## src/rtl/edge_wr_pkg.sv

```systemverilog
// Shared constants, entry type and sizing helper for the edge SRAM writer.
package edge_wr_pkg;

    localparam int unsigned PIX_PER_WORD = 4;
    localparam int unsigned WORD_W       = 16;
    localparam int unsigned PIX_W        = WORD_W / PIX_PER_WORD;
    localparam int unsigned LANE_W       = $clog2(PIX_PER_WORD);
    // Widest SRAM word address the entry type can carry.
    localparam int unsigned IDX_MAX_W    = 32;

    // Write entry: word index within the frame plus packed pixel data.
    typedef struct packed {
        logic [IDX_MAX_W-1:0] idx;
        logic [WORD_W-1:0]    data;
    } wr_entry_t;

    // Number of packed words in one frame.
    function automatic int unsigned words_per_frame(input int unsigned w, input int unsigned h);
        return (w * h) / PIX_PER_WORD;
    endfunction

endpackage

```

## src/rtl/sync_fifo.sv

```systemverilog
// Single-clock FIFO with a fall-through head; push while full is only
// accepted when a pop frees a slot in the same cycle.
module sync_fifo #(
    parameter int unsigned WIDTH = 34,
    parameter int unsigned DEPTH = 8
) (
    input  logic             clk,
    input  logic             rst,
    input  logic             push_i,
    input  logic [WIDTH-1:0] push_data_i,
    input  logic             pop_i,
    output logic             full_o,
    output logic             empty_o,
    output logic [WIDTH-1:0] head_o
);

    localparam int unsigned PTR_W = $clog2(DEPTH);
    localparam int unsigned CNT_W = PTR_W + 1;

    logic [WIDTH-1:0] mem_q [DEPTH];
    logic [PTR_W-1:0] wr_ptr_q;
    logic [PTR_W-1:0] rd_ptr_q;
    logic [CNT_W-1:0] count_q;
    logic             do_push;
    logic             do_pop;

    assign empty_o = (count_q == '0);
    assign full_o  = (count_q == CNT_W'(DEPTH));
    assign do_pop  = pop_i && !empty_o;
    assign do_push = push_i && (!full_o || do_pop);
    assign head_o  = mem_q[rd_ptr_q];

    // Storage, pointers and occupancy; storage is cleared so the head reads zero after reset.
    always_ff @(posedge clk or posedge rst) begin
        if (rst) begin
            mem_q    <= '{default: '0};
            wr_ptr_q <= '0;
            rd_ptr_q <= '0;
            count_q  <= '0;
        end else begin
            if (do_push) begin
                mem_q[wr_ptr_q] <= push_data_i;
                wr_ptr_q        <= wr_ptr_q + PTR_W'(1);
            end
            if (do_pop) begin
                rd_ptr_q <= rd_ptr_q + PTR_W'(1);
            end
            count_q <= count_q + CNT_W'(do_push) - CNT_W'(do_pop);
        end
    end

endmodule

```

## src/rtl/edge_sram_writer.sv

```systemverilog
// Packs 4-bit edge pixels four per 16-bit word and writes them to SRAM
// through a small FIFO with a we/ack handshake, tracking frame position.
// Optional macro EDGE_THRESH_EN: binarize each pixel against thresh.
// ADDR_W must not exceed edge_wr_pkg::IDX_MAX_W.
module edge_sram_writer
    import edge_wr_pkg::*;
#(
    parameter int unsigned IMG_W      = 640,
    parameter int unsigned IMG_H      = 480,
    parameter int unsigned FIFO_DEPTH = 8,
    parameter int unsigned ADDR_W     = 18,
    parameter int unsigned BASE_ADDR  = 0
) (
    input  logic              clk,
    input  logic              rst,
    input  logic [PIX_W-1:0]  pixel_in,
    input  logic              in_valid,
    input  logic              sync_clear,
    input  logic [PIX_W-1:0]  thresh,
    output logic              sram_we,
    output logic [ADDR_W-1:0] sram_addr,
    output logic [WORD_W-1:0] sram_wdata,
    input  logic              sram_ack,
    output logic              frame_done,
    output logic              overflow
);

    localparam int unsigned WORDS  = words_per_frame(IMG_W, IMG_H);
    localparam int unsigned WIDX_W = (WORDS > 1) ? $clog2(WORDS) : 1;
    localparam int unsigned ENT_W  = ADDR_W + WORD_W;
    localparam logic [LANE_W-1:0] LANE_LAST = LANE_W'(PIX_PER_WORD - 1);

    logic [LANE_W-1:0]                  lane_q, lane_d, lane_eff;
    logic [PIX_PER_WORD-1:0][PIX_W-1:0] word_q, word_d, word_eff;
    logic [WIDX_W-1:0]                  widx_q, widx_d, widx_eff;
    logic [PIX_W-1:0]                   pix_c;
    logic                               push_req;
    logic [ENT_W-1:0]                   push_data;
    logic [ENT_W-1:0]                   head_data;
    logic                               fifo_full;
    logic                               fifo_empty;
    logic                               pop;
    logic                               drop;
    wr_entry_t                          head_ent;
    logic                               frame_done_q, frame_done_d;
    logic                               overflow_q;

`ifdef EDGE_THRESH_EN
    // Binarize the incoming pixel against the threshold.
    assign pix_c = (pixel_in >= thresh) ? {PIX_W{1'b1}} : '0;
`else
    logic unused_thresh;
    assign unused_thresh = ^thresh;
    assign pix_c         = pixel_in;
`endif

    // Packer next state: sync_clear restarts the word/frame before this cycle's pixel lands.
    always_comb begin
        lane_eff  = sync_clear ? '0 : lane_q;
        word_eff  = sync_clear ? '0 : word_q;
        widx_eff  = sync_clear ? '0 : widx_q;
        lane_d    = lane_eff;
        word_d    = word_eff;
        widx_d    = widx_eff;
        push_req  = 1'b0;
        push_data = {ADDR_W'(widx_eff), word_eff};
        if (in_valid) begin
            word_d[lane_eff] = pix_c;
            if (lane_eff == LANE_LAST) begin
                push_req  = 1'b1;
                push_data = {ADDR_W'(widx_eff), word_d};
                lane_d    = '0;
                word_d    = '0;
                widx_d    = (widx_eff == WIDX_W'(WORDS - 1)) ? '0 : widx_eff + WIDX_W'(1);
            end else begin
                lane_d = lane_eff + LANE_W'(1);
            end
        end
    end

    sync_fifo #(
        .WIDTH (ENT_W),
        .DEPTH (FIFO_DEPTH)
    ) u_fifo (
        .clk         (clk),
        .rst         (rst),
        .push_i      (push_req),
        .push_data_i (push_data),
        .pop_i       (pop),
        .full_o      (fifo_full),
        .empty_o     (fifo_empty),
        .head_o      (head_data)
    );

    // Unpack the FIFO head into an entry view.
    always_comb begin
        head_ent      = '0;
        head_ent.idx  = IDX_MAX_W'(head_data[WORD_W +: ADDR_W]);
        head_ent.data = head_data[WORD_W-1:0];
    end

    assign pop  = !fifo_empty && sram_ack;
    assign drop = push_req && fifo_full && !pop;

    // Last word of the frame retired, either written or lost to a full FIFO.
    always_comb begin
        frame_done_d = (pop && (head_ent.idx == IDX_MAX_W'(WORDS - 1))) ||
                       (drop && (widx_eff == WIDX_W'(WORDS - 1)));
    end

    // Packer, frame pulse and sticky overflow registers.
    always_ff @(posedge clk or posedge rst) begin
        if (rst) begin
            lane_q       <= '0;
            word_q       <= '0;
            widx_q       <= '0;
            frame_done_q <= 1'b0;
            overflow_q   <= 1'b0;
        end else begin
            lane_q       <= lane_d;
            word_q       <= word_d;
            widx_q       <= widx_d;
            frame_done_q <= frame_done_d;
            if (drop) begin
                overflow_q <= 1'b1;
            end
        end
    end

    assign sram_we    = !fifo_empty;
    assign sram_addr  = ADDR_W'(IDX_MAX_W'(BASE_ADDR) + head_ent.idx);
    assign sram_wdata = head_ent.data;
    assign frame_done = frame_done_q;
    assign overflow   = overflow_q;

endmodule

```

## config.mk

```make
export PLATFORM = ihp-sg13g2
export DESIGN_NAME = edge_sram_writer
export DESIGN_NICKNAME = d
export VERILOG_FILES = /design/src/rtl/edge_wr_pkg.sv /design/src/rtl/sync_fifo.sv /design/src/rtl/edge_sram_writer.sv
export SDC_FILE = /design/constraint.sdc
export NUM_CORES = 1
export LEC_CHECK = 0
export BUFFER_PORTS_ARGS = -buffer_cell sg13g2_buf_4
export CAP_MARGIN = 20
export CORE_UTILIZATION = 50
export CTS_CLUSTER_DIAMETER = 50
export DETAILED_ROUTE_END_ITERATION = 10
export PLACE_DENSITY = 0.69
export SETUP_SLACK_MARGIN = 0.5
export SLEW_MARGIN = 0
export SYNTH_ARGS = -nofsm -noshare
export SYNTH_HDL_FRONTEND = slang
export SYNTH_SLANG_ARGS = --single-unit
```

## constraint.sdc

```tcl
create_clock -name clk -period 8 [get_ports clk]
set_clock_uncertainty 0.1 [all_clocks]
set_input_delay 1.6 -clock clk [delete_from_list [all_inputs] [get_ports clk]]
set_output_delay 1.6 -clock clk [all_outputs]
set_load 0.05 [all_outputs]
```

---- Word level (Yosys, flattened, before mapping) ----
Index checks and enable logic that the tools add are counted.
word-level totals
  flip-flop bits (word level) ............. 319
  latch bits .............................. 0
  bits in writable memories ............... 0
  ROM bits ................................ 0
  word-level logic and storage cells ...... 74
  memories ................................ 0
operators by class
  add/sub/neg operators ................... 6
  multiply operators ...................... 0
  div/mod/pow operators ................... 0
  magnitude comparators ................... 5
  equal/unequal tests ..................... 4
  shifts and indexed selects .............. 0
  multiplexer cells ....................... 23
  bitwise gates (word level) .............. 2
  reductions and logical operators ........ 15
operators by type and width
  operator                                                    count
  bitwise mux 272 bit                                         1
  binary-select mux 34 bit (select 3 bit)                     1
  demux 34 bit (select 3 bit)                                 1
  two-way mux 34 bit                                          3
  two-way mux 16 bit                                          5
  two-way mux 17 bit                                          4
  equality test 18 x 17 -> 1 bit, second input constant       1
  adder 17 x 1 -> 17 bit, second input constant               1
  equality test 17 bit, second input constant                 1
  bitwise mux 16 bit                                          1
  logical AND 1 bit                                           9
  demux 4 bit (select 2 bit)                                  1
  greater-or-equal comparator 4 bit, second input constant    2
  inverter 3 -> 4 bit                                         2
  adder 3 x 1 -> 3 bit, second input constant                 2
  two-way mux 2 bit                                           3
  adder 4 x 1 -> 4 bit                                        1
  equality test 4 bit, second input constant                  1
  logical NOT 4 bit                                           1
  less-than comparator 4 x 1 -> 1 bit, second input constant  1
  two-way mux 4 bit                                           1
  subtractor 4 x 1 -> 4 bit                                   1
  logical NOT 1 bit                                           3
  less-than comparator 2 x 3 -> 1 bit, second input constant  1
  other kinds (5)                                             7

---- Logic depth before layout (Yosys ltp) ----
Gate-level depths: netlist (run 1).
  depth in word-level cells ............... 9
  gate-level depth with buffers ........... 11

---- By module ----
A second synthesis (run 1) with hierarchy kept.
second synthesis, totals
  cells, all modules ...................... 1,041
  area, all modules ....................... 27,542.3 µm²
modules (own cells, without submodules)
  module            instances  cells an instance  area each (µm²)  seq. area each (µm²)
  sync_fifo         1          813                23,886.5         13,814.8
  edge_sram_writer  1          228                3,655.7          1,812.6

---- Least setup slack after synthesis (run 1) ----
Ideal clock, no wire load.
  path kind ............................... register to output
  start ................................... register u_fifo.rd_ptr_q[0]
  end ..................................... output port sram_wdata[10]
  arrival time ............................ 1,355 ps
  data required time ...................... 6,300 ps
  setup slack ............................. 4,945 ps
  cell stages (with the launch flop) ...... 7
  buffers on the path ..................... 4
  cells stage by stage .................... dfrbpq_1 buf_4 buf_4 buf_2 buf_2 mux4_1 mux2_1
between the ends
  cells in the longest elaborated chain, start to end .. 4
ends and longest elaborated chain
  what                                                   RTL line                text
  from (decl)                                            sync_fifo.sv:22         logic [PTR_W-1:0] rd_ptr_q;
  from (signal assigned)                                 sync_fifo.sv:46         rd_ptr_q <= rd_ptr_q + PTR_W'(1);
  inverter 3 -> 4 bit (not written as such)              sync_fifo.sv:31         assign head_o = mem_q[rd_ptr_q];
  binary-select mux 34 bit (select 3 bit)                sync_fifo.sv:31
  two-way mux 34 bit (not written as such) (2 in a row)  sync_fifo.sv:31
  to (decl)                                              edge_sram_writer.sv:22  output logic [WORD_W-1:0] sram_wdata,
Every way passes these cells. The select of a mux whose other input is x is not followed.

---- Worst setup path in the final report (run 1) ----
  start ................................... register u_fifo.rd_ptr_q[0]
  end ..................................... output port sram_wdata[9]
Same word-level chain as after synthesis.

==> results.cfg, run 1 <==
[run_status]
status = finished clean

[routing]
top_layer_used = Metal5
dr_wl_metal4_um = 656
drt-metal2-wl_mm = 25.1
viasPerCell = 7.02
drtIter0Drc = 405
num_vias = 9242
drc = 0
metal3WireLength_mm = 20.5
first_pass_iters = 5
routedWlPerCell_um = 35.1
wl_mm = 46.2
ant_nets = 0

[critical_path]
crit_fanout = 8
critPathKind = flip-flop to output port
critical_path_required_ns = 6.30
end_kind = output port
cp-start-kind = flip-flop
slowest_delay_ns = 0.44
path_cells = buf_1 -> buf_1 -> buf_1 -> mux4_1 -> mux2_1 -> buf_4
crit_path_frequent_cell = buf_1
critPathArrivalTime_ns = 2.25
critPathSlowestCell = buf_1

[clock_tree]
cts-hold-fix-buffers = 0
cts_buffers = 53
clockBufferDepth = 3
cts_setup_buffers = 0
cts_max_level = 3
cts-resized-gates = 0
clk_pin_slew_ns = 0.03
tritoncts = done
clock-sinks = 311
clock_latency_ns = 0.32
root_buffer = buf_8

[sta]
finalHoldViolCount = 0
tns_ns = 0
setup_viol = 0
min_period_ns = 3.95
finalCritPeriodShare_pct = 49.4
slew_headroom_pct = 78.8
worst_slew_pin_slew_ns = 0.533
finalMaxSlewViolations = 0
max_clock_freq_ghz = 0.253
drv_fanout = 0
rsz0062_at_grt = no

[synthesis]
syn_area_um2 = 26700
netlist.top_cell.by_area = dfrbpq_1
yosys-top-cells-count = dfrbpq_1 (311), mux2_1 (165), nand2_1 (150)
synth.top_cell.area_share_pct = 57.1
post-synth-top-count-cell = dfrbpq_1
synthCells = 1162
synth-main-ff-cell = dfrbpq_1
ys_top_cells_by_area = dfrbpq_1 (57%), mux2_1 (11%), mux4_1 (9.4%)
ys_seq_area_share_pct = 57.1
yosys_register_bits = 311
yosys_warnings = 1
synthDistinctLibCells = 36
syn_area_per_cell_um2 = 23.0
synth_nets = 1175

[floorplanning]
nWellTaps = 0
start_util_pct = 51.1
coreArea_um2 = 52300
fp.dieH_um = 266
placementRows = 60
top_level_ports = 50
dieArea_um2 = 70800
fp.dieW_um = 266

[global_route]
antenna_found_initial = 0
grt_pass1_vias = 10010
grt_pass1_wl_mm = 71.8
grt_max_degree = 9
gr-usage-all-layers_pct = 8.60
overflow = 0

[hold_path]
hold_class = flip-flop to flip-flop

[final_layout]
final_cells = 1316
drive_above_1_share_pct = 9.35
fillers = 2572
diodes = 0
nNetsFinal = 1310
design_area_um2 = 29700
area_delta_synth_final_pct = 11.1

[power]
power_leakage_nw = 1620
power_density_nw_per_um2 = 148
ir_drop_mv = 2.39

[place]
io_buffers = 44
placed_area_um2 = 27000
gp_congestion = 0.463
dpl.cell_count = 1242
dp_hpwl_mm = 33.6

[job]
cap_violations = 0
[worst paths after layout]
kind                                          from  depth (start not counted)           endpoint  slack [ns]
worst min-delay path                    word_q[15]                          1         word_q[15]        0.18
min in group asynchronous                      rst                          2   u_fifo.mem_q[13]        1.54
worst max-delay path            u_fifo.rd_ptr_q[0]                          6      sram_wdata[9]        4.05
max in group asynchronous                      rst                          8  u_fifo.mem_q[167]        4.80
worst min register to register          word_q[15]                          1         word_q[15]        0.18
worst max register to register   u_fifo.count_q[1]                          8  u_fifo.mem_q[179]        5.43
[final cells by class]
type | count | area, um2 | share of cell area, %
multi-input cells | 729 | 10000 | 33.9
inverters | 14 | 76.2 | 0.257
flip-flops and latches | 311 | 15200 | 51.4
clock inverters | 13 | 90.7 | 0.306
repair buffers | 187 | 1680 | 5.65
clock buffers | 61 | 2530 | 8.52
tie cells | 1 | 7.26 | 0.0245
[through the flow]
step | setup slack [ns] | total power [mW] | utilization [%] | hold WS [ns]
after CTS | 4.00 | 4.39 | 56.8 | 0.183
after detailed placement | 3.97 | 2.91 | 51.7 | 0.174
after floorplan | 0.849 | 2.84 | - | 0.162
after global routing | 3.88 | 4.48 | 56.8 | 0.194
final | 4.05 | 4.38 | 56.8 | 0.180
after global placement | 3.97 | 2.90 | 51.7 | 0.171
[registers in the layout, indices dropped and copies added, names as in the netlist]
register / count
overflow: 1
word_q: 16
u_fifo.rd_ptr_q: 3
u_fifo.wr_ptr_q: 3
u_fifo.mem_q: 264
lane_q: 2
widx_q: 17
frame_done: 1
u_fifo.count_q: 4
[where the power goes]
part	total [mW]	switching [mW]	internal, mW
Sequential	2.21	0.0380	2.17
Combinational	0.679	0.240	0.440
Clock	1.50	0.487	1.01
Total	4.38	0.765	3.62
[cell usage in the layout (no fill, tap or decap), types with 2 or more instances in the layout]
cell type | netlist | layout
dfrbpq_1 | 311 | 311
mux2_1 | 165 | 165
nand2_1 | 150 | 150
o21ai_1 | 146 | 146
buf_1 | 49 | 143
mux4_1 | 66 | 66
buf_16 | 7 | 50
buf_4 | 12 | 44
nand2b_1 | 33 | 33
nor2b_1 | 30 | 30
a21oi_1 | 21 | 21
inv_1 | 14 | 18
xnor2_1 | 17 | 17
nand4_1 | 13 | 13
nor2_1 | 12 | 12
buf_8 | 9 | 11
and2_1 | 10 | 10
nand3_1 | 9 | 9
a22oi_1 | 9 | 9
a21o_1 | 8 | 8
inv_2 | 0 | 8
nand3b_1 | 6 | 6
and4_1 | 6 | 6
nor3_1 | 5 | 5
nor4_1 | 5 | 5
or4_1 | 4 | 4
and2_2 | 2 | 2
nor4_2 | 2 | 2
nor2_2 | 2 | 2
a221oi_1 | 2 | 2
xor2_1 | 2 | 2
[worst max-delay path, delay by kind of cell (launching register included)]
kind | cells | cell delay, ns
multiplexers | 2 | 0.49
flip-flops | 1 | 0.26
buffers and inverters | 4 | 1.19
[cells by family (layout without fill, tap and decap cells)]
group | Yosys count | in the layout | synth area share, %
other | 1 | 1 | 0.0272
AOI/OAI and AO/OA | 186 | 186 | 6.53
and+or+nand+nor | 293 | 293 | 9.43
xor gates and xnor gates | 19 | 19 | 1.03
buffers and inverters | 121 | 275 | 5.27
muxes | 231 | 231 | 20.6
DFF | 311 | 311 | 57.1
[per-layer routing]
metal	vias to the layer above	GRT usage, %
Metal5	-	0
Metal4	2	0
Metal3	116	14.0
Metal2	4395	21.1
Metal1	4729	-
Note: power is estimated with default switching activity, not from simulation.
==> run 2: changes to the inputs <==
clock period = 4.1 ns   (was 8 ns; I/O delays follow)
==> run 2 against run 1 <==
Wire length shrank 1.4%. Largest power group unchanged. Largest cell class unchanged. Sequential power is 95% higher. Register-to-register slack got worse by 3.6 ns. Combinational power grew 96%. Core utilization is 0.22 points higher. Power is 96% higher. Clock-buffer cell count grew 4. Critical path depth is 1 lower. Sequential share of layout area is 0.19 points lower. Cell area up 0.38%. First-iteration DRC count grew 3.7%. Critical endpoint is now sram_wdata[8]. Final cell count rose by 0.91%.
==> results.cfg, run 2 (synthesized netlist as in run 1, its figures left out) <==
[global_route]
gr-usage-all-layers_pct = 8.50
grt_pass1_vias = 9896
antenna_found_initial = 0
grt_max_degree = 9
overflow = 0
grt_pass1_wl_mm = 70.7

[sta]
setup_viol = 0
slew_headroom_pct = 75.9
finalMaxSlewViolations = 0
finalHoldViolCount = 0
whs_ns = 0.179
drv_fanout = 0
rsz0062_at_grt = no
max_clock_freq_ghz = 0.331
tns_ns = 0
min_period_ns = 3.02
finalCritPeriodShare_pct = 73.7
worst_slew_pin_slew_ns = 0.604

[final_layout]
drive_above_1_share_pct = 9.41
ff_latch_area_um2 = 15200
multiInputGateArea_um2 = 10000
nNetsFinal = 1320
reg_top3 = u_fifo.mem_q x264, widx_q x17, word_q x16
regMostFlops = u_fifo.mem_q
fillers = 2560
final_common_cell = dfrbpq_1
diodes = 0
largest_reg_flops = 264
utilization_pct = 57.0
final_cells = 1328
layout_common_cells = dfrbpq_1 (311), mux2_1 (165), buf_1 (151)
area_delta_synth_final_pct = 11.5

[critical_path]
crit_fanout = 8
crit_path_frequent_cell = buf_1
critPathArrivalTime_ns = 2.10
path_cells = buf_1 -> buf_1 -> mux4_1 -> mux2_1 -> buf_4
critical_path_required_ns = 3.18
critPathKind = flip-flop to output port
slowest_delay_ns = 0.43
critPathSlowestCell = buf_1
end_kind = output port
cp-start-kind = flip-flop

[run_status]
status = finished clean

[power]
ir_drop_mv = 4.51
total_power_mw = 8.58
power_density_nw_per_um2 = 288
power_leakage_nw = 1630

[clock_tree]
clock_latency_ns = 0.32
clock-sinks = 311
cts_buffers = 53
root_buffer = buf_8
cts_max_level = 3
clk_pin_slew_ns = 0.03
cts-resized-gates = 0
clockBufferDepth = 3
cts-hold-fix-buffers = 0
cts_setup_buffers = 0
tritoncts = done

[place]
dpl.cell_count = 1252
dp_hpwl_mm = 33.5
io_buffers = 44
gp_congestion = 0.462

[floorplanning]
nWellTaps = 0
placementRows = 60
coreArea_um2 = 52300
dieArea_um2 = 70800
top_level_ports = 50
fp.dieH_um = 266
start_util_pct = 51.1
fp.dieW_um = 266

[routing]
ant_nets = 0
viasPerCell = 6.93
wl_mm = 45.6
first_pass_iters = 4
drtIter0Drc = 420
routedWlPerCell_um = 34.3
drc = 0
num_vias = 9198

[hold_path]
hold_class = flip-flop to flip-flop

[job]
cap_violations = 0
==> run 2: final timing paths <==
kind / from / end / slack (ns) / cells after the start
max: u_fifo.rd_ptr_q[0] / sram_wdata[8] / 1.08 / 5
min reg2reg: u_fifo.mem_q[99] / u_fifo.mem_q[99] / 0.18 / 2
max in group asynchronous: rst / u_fifo.mem_q[228] / 2.27 / 6
min: u_fifo.mem_q[99] / u_fifo.mem_q[99] / 0.18 / 2
max reg2reg: lane_q[1] / u_fifo.mem_q[185] / 1.79 / 8
min in group asynchronous: rst / u_fifo.mem_q[217] / 0.62 / 2
==> run 2: area by class of cell <==
type	count	area share, %
sequential	311	51.2
multi-input combinational	729	33.7
clock buffer	65	8.66
timing repair buffer	197	5.89
inverter	14	0.274
clock inverter	11	0.238
tie	1	0.0244
==> run 2: layer usage <==
| metal | global-route usage (%) | wire length [um] | part of all wire (%) | vias up |
|---|---|---|---|---|
| Metal5 | 0 | 0 | 0 | - |
| Metal4 | 0.109 | 717 | 1.6 | 0 |
| Metal3 | 14.1 | 20700 | 45 | 103 |
| Metal2 | 20.3 | 24200 | 53 | 4345 |
| Metal1 | - | - | - | 4750 |
==> run 2: report_power, final <==
part | internal [mW] | switching, mW
logic | 0.860 | 0.472
clock network | 2.00 | 0.948
registers | 4.23 | 0.0696
==> run 2: critical path, delay by kind of cell (launching register included) <==
kind | cells | cell delay [ns]
buf+inv | 3 | 0.90
flops | 1 | 0.37
mux | 2 | 0.51
==> run 2: stage by stage <==
step / worst slack (ns) / area (um2)
after floorplan: 1.62 / 26700
after global placement: 1.13 / 27100
after detailed placement: 1.12 / 27100
after CTS: 0.991 / 29800
after global routing: 0.902 / 29800
final: 1.08 / 29800
==> run 3: changes to the inputs <==
ABC_AREA = 1   (was unset)
clock period = 2.9 ns   (was 4.1 ns; I/O delays follow)
==> run 3 against run 2 <==
Final cell count rose by 42%. Register-to-register slack got worse by 0.96 ns. Worst hold slack got worse by 0.0019 ns. Global-route usage rose by 1.1 points. Sequential share of layout area fell by 1.6 points. Power rose by 55%. Sequential power rose by 44%. Non-clock buffer count rose by 90. Clock-buffer cell count fell by 1. Cell area rose by 3.2%. Core utilization rose by 1.7 points. Clock power rose by 43%. Critical endpoint unchanged. Largest power group unchanged.
==> results.cfg, run 3 <==
[run_status]
status = finished clean

[floorplanning]
fp.dieH_um = 266
coreArea_um2 = 52400
top_level_ports = 50
start_util_pct = 51.1
placementRows = 60
fp.dieW_um = 266
dieArea_um2 = 71000
nWellTaps = 0

[routing]
wl_mm = 52.1
viasPerCell = 6.34
num_vias = 11973
routedWlPerCell_um = 27.6
drtIter0Drc = 650
drc = 0
dr_wl_metal4_mm = 1.30
metal3WireLength_mm = 25.1
ant_nets = 0
first_pass_iters = 4
drt-metal2-wl_mm = 25.7

[global_route]
grt_pass1_wl_mm = 81.3
grt_pass1_vias = 12298
antenna_found_initial = 0
gr-usage-all-layers_pct = 9.65
overflow = 0
grt_max_degree = 9

[sta]
tns_ns = 0
finalHoldViolCount = 0
finalMaxSlewViolations = 0
min_period_ns = 2.28
finalCritPeriodShare_pct = 78.7
setup_viol = 0
worst_slew_pin_slew_ns = 0.633
max_clock_freq_ghz = 0.438
drv_fanout = 0
rsz0062_at_grt = yes
slew_headroom_pct = 74.7

[synthesis]
netlist.top_cell.by_area = dfrbpq_1
synth.top_cell.area_share_pct = 56.9
yosys_warnings = 1
synthDistinctLibCells = 32
ys_seq_area_share_pct = 56.9
ys_top_cells_by_area = dfrbpq_1 (57%), nand2_1 (10%), o21ai_1 (9.5%)
syn_area_per_cell_um2 = 16.3
synth_nets = 1660
yosys_register_bits = 311
syn_area_um2 = 26800
synthCells = 1647
yosys-top-cells-count = nand2_1 (372), dfrbpq_1 (311), o21ai_1 (279)
synth-main-ff-cell = dfrbpq_1
post-synth-top-count-cell = nand2_1

[power]
seqPwrFrac_pct = 46.3
p_sw_share_pct = 25.4
ir_drop_mv = 12.0
power_leakage_nw = 1540
total_power_mw = 13.3
power.net_switching_mw = 3.39
power_frac_clock_pct = 31.7
power_density_nw_per_um2 = 434
pwr-share-comb_pct = 22.0
p_int_mw = 9.95

[place]
placed_area_um2 = 27800
gp_congestion = 0.467
io_buffers = 44
dp_hpwl_mm = 38.0

[critical_path]
slowest_delay_ns = 0.19
path_buf_inv = 6
endpoint = sram_wdata[8]
cp-start-kind = flip-flop
end_kind = output port
cpLargestDelayFamily = buffers and inverters
r2r-end = u_fifo.mem_q[151]
crit_fanout = 8
worstRegToRegCells = 10
critPathSlowestCell = dfrbpq_1
r2r-start = lane_q[0]
critPathArrivalTime_ns = 1.60
path_cells = buf_4 -> buf_4 -> buf_8 -> buf_4 -> buf_4 -> o21ai_1 -> a21oi_1 -> a221oi_1 -> a22oi_1 -> buf_8
cp.depth = 10
crit_path_frequent_cell = buf_4
crit_start = u_fifo.rd_ptr_q[0]
reg2reg_slack_ns = 0.83
critPathKind = flip-flop to output port
critical_path_required_ns = 2.22

[clock_tree]
clock-sinks = 311
clockBufferDepth = 3
clk_pin_slew_ns = 0.03
root_buffer = buf_8
tritoncts = done
cts_max_level = 3
cts_buffers = 54
clock_latency_ns = 0.32

[final_layout]
layout_common_cells = nand2_1 (372), dfrbpq_1 (309), o21ai_1 (279)
regMostFlops = u_fifo.mem_q
diodes = 0
design_area_um2 = 30700
area_delta_synth_final_pct = 14.7
nNetsFinal = 1882
final_common_cell = nand2_1
largest_reg_flops = 264
reg_top3 = u_fifo.mem_q x264, widx_q x17, word_q x16
drive_above_1_share_pct = 10.4

[job]
cap_violations = 0

[hold_path]
hold_class = flip-flop to flip-flop
[run 3: cell types whose count changed after synthesis, sizes merged, moves of 59 or more]
cell,delta
o21ai,+133
nand2,+225
a21oi,+79
mux2,-148
nor2,+93
nand3,+59
inv,+122
mux4,-66
[run 3: logic make-up after synthesis]
| family | synth area share, % |
|---|---|
| other cells | 0.0271 |
| compound gates | 15.2 |
| simple gates | 17.8 |
| mux | 1.15 |
| flops | 56.9 |
| buf+inv | 7.92 |
| xor+xnor | 1.03 |
[run 3: power groups by stage]
stage / sequential [mW] / combinational [mW] / clock [mW]
floorplan: 6.18 / 1.82 / 0
global placement: 6.21 / 2.78 / 0
detailed placement: 6.22 / 2.80 / 0
CTS: 6.17 / 2.86 / 4.24
global route: 6.19 / 3.19 / 4.40
finish: 6.18 / 2.93 / 4.23
[run 3: final cells by class]
class	count	area [um2]
tie	1	7.26
multi-input combinational	1078	9420
clock buffer	64	2600
timing repair buffer	287	2580
inverter	136	780
clock inverter	11	81.6
fill	2736	21700
sequential	311	15200
[run 3: worst reg2reg max path: cells and delay by family (launching register included)]
kind                   cells  stage delay (ns)
AND/OR/NAND/NOR            5             0.97
flip-flops                 1             0.18
AO/OA/AOI/OAI              1             0.12
buffers and inverters      4             0.56
[run 3: routing by layer]
| layer | global-route usage [%] | vias up | part of all wire (%) |
|---|---|---|---|
| Metal5 | 0 | - | 0 |
| Metal4 | 0.0791 | 0 | 2.5 |
| Metal3 | 16.7 | 225 | 48 |
| Metal2 | 22.3 | 5635 | 49 |
| Metal1 | - | 6113 | - |
[run 3: how the worst min path moves through the flow]
stage,start,endpoint,depth (start not counted)
floorplan,word_q[12],word_q[12],1
global placement,word_q[14],word_q[14],1
detailed placement,word_q[15],word_q[15],1
CTS,word_q[14],word_q[14],1
global route,word_q[14],word_q[14],1
finish,word_q[13],word_q[13],1
[run 3: repair_timing]
action | in CTS | in global routing
endpoints found under the setup margin | 33 | 28
pin swaps | 2 | 3
gates cloned | 0 | 0
hold buffers | 0 | 0
gates resized for setup | 27 | 34
setup buffers | 1 | 1
[run 3: metrics by stage]
stage | hold WS, ns | std cells | utilization (%) | setup WS [ns]
2_1_floorplan | 0.159 | 1647 | - | 0.657
3_5_place_dp | 0.171 | 1811 | 53.2 | 0.401
4_1_cts | 0.180 | 1887 | 58.4 | 0.472
5_1_grt | 0.182 | 1888 | 58.7 | 0.487
3_3_place_gp | 0.168 | 1811 | 53.2 | 0.427
6_report | 0.177 | 1888 | 58.7 | 0.618
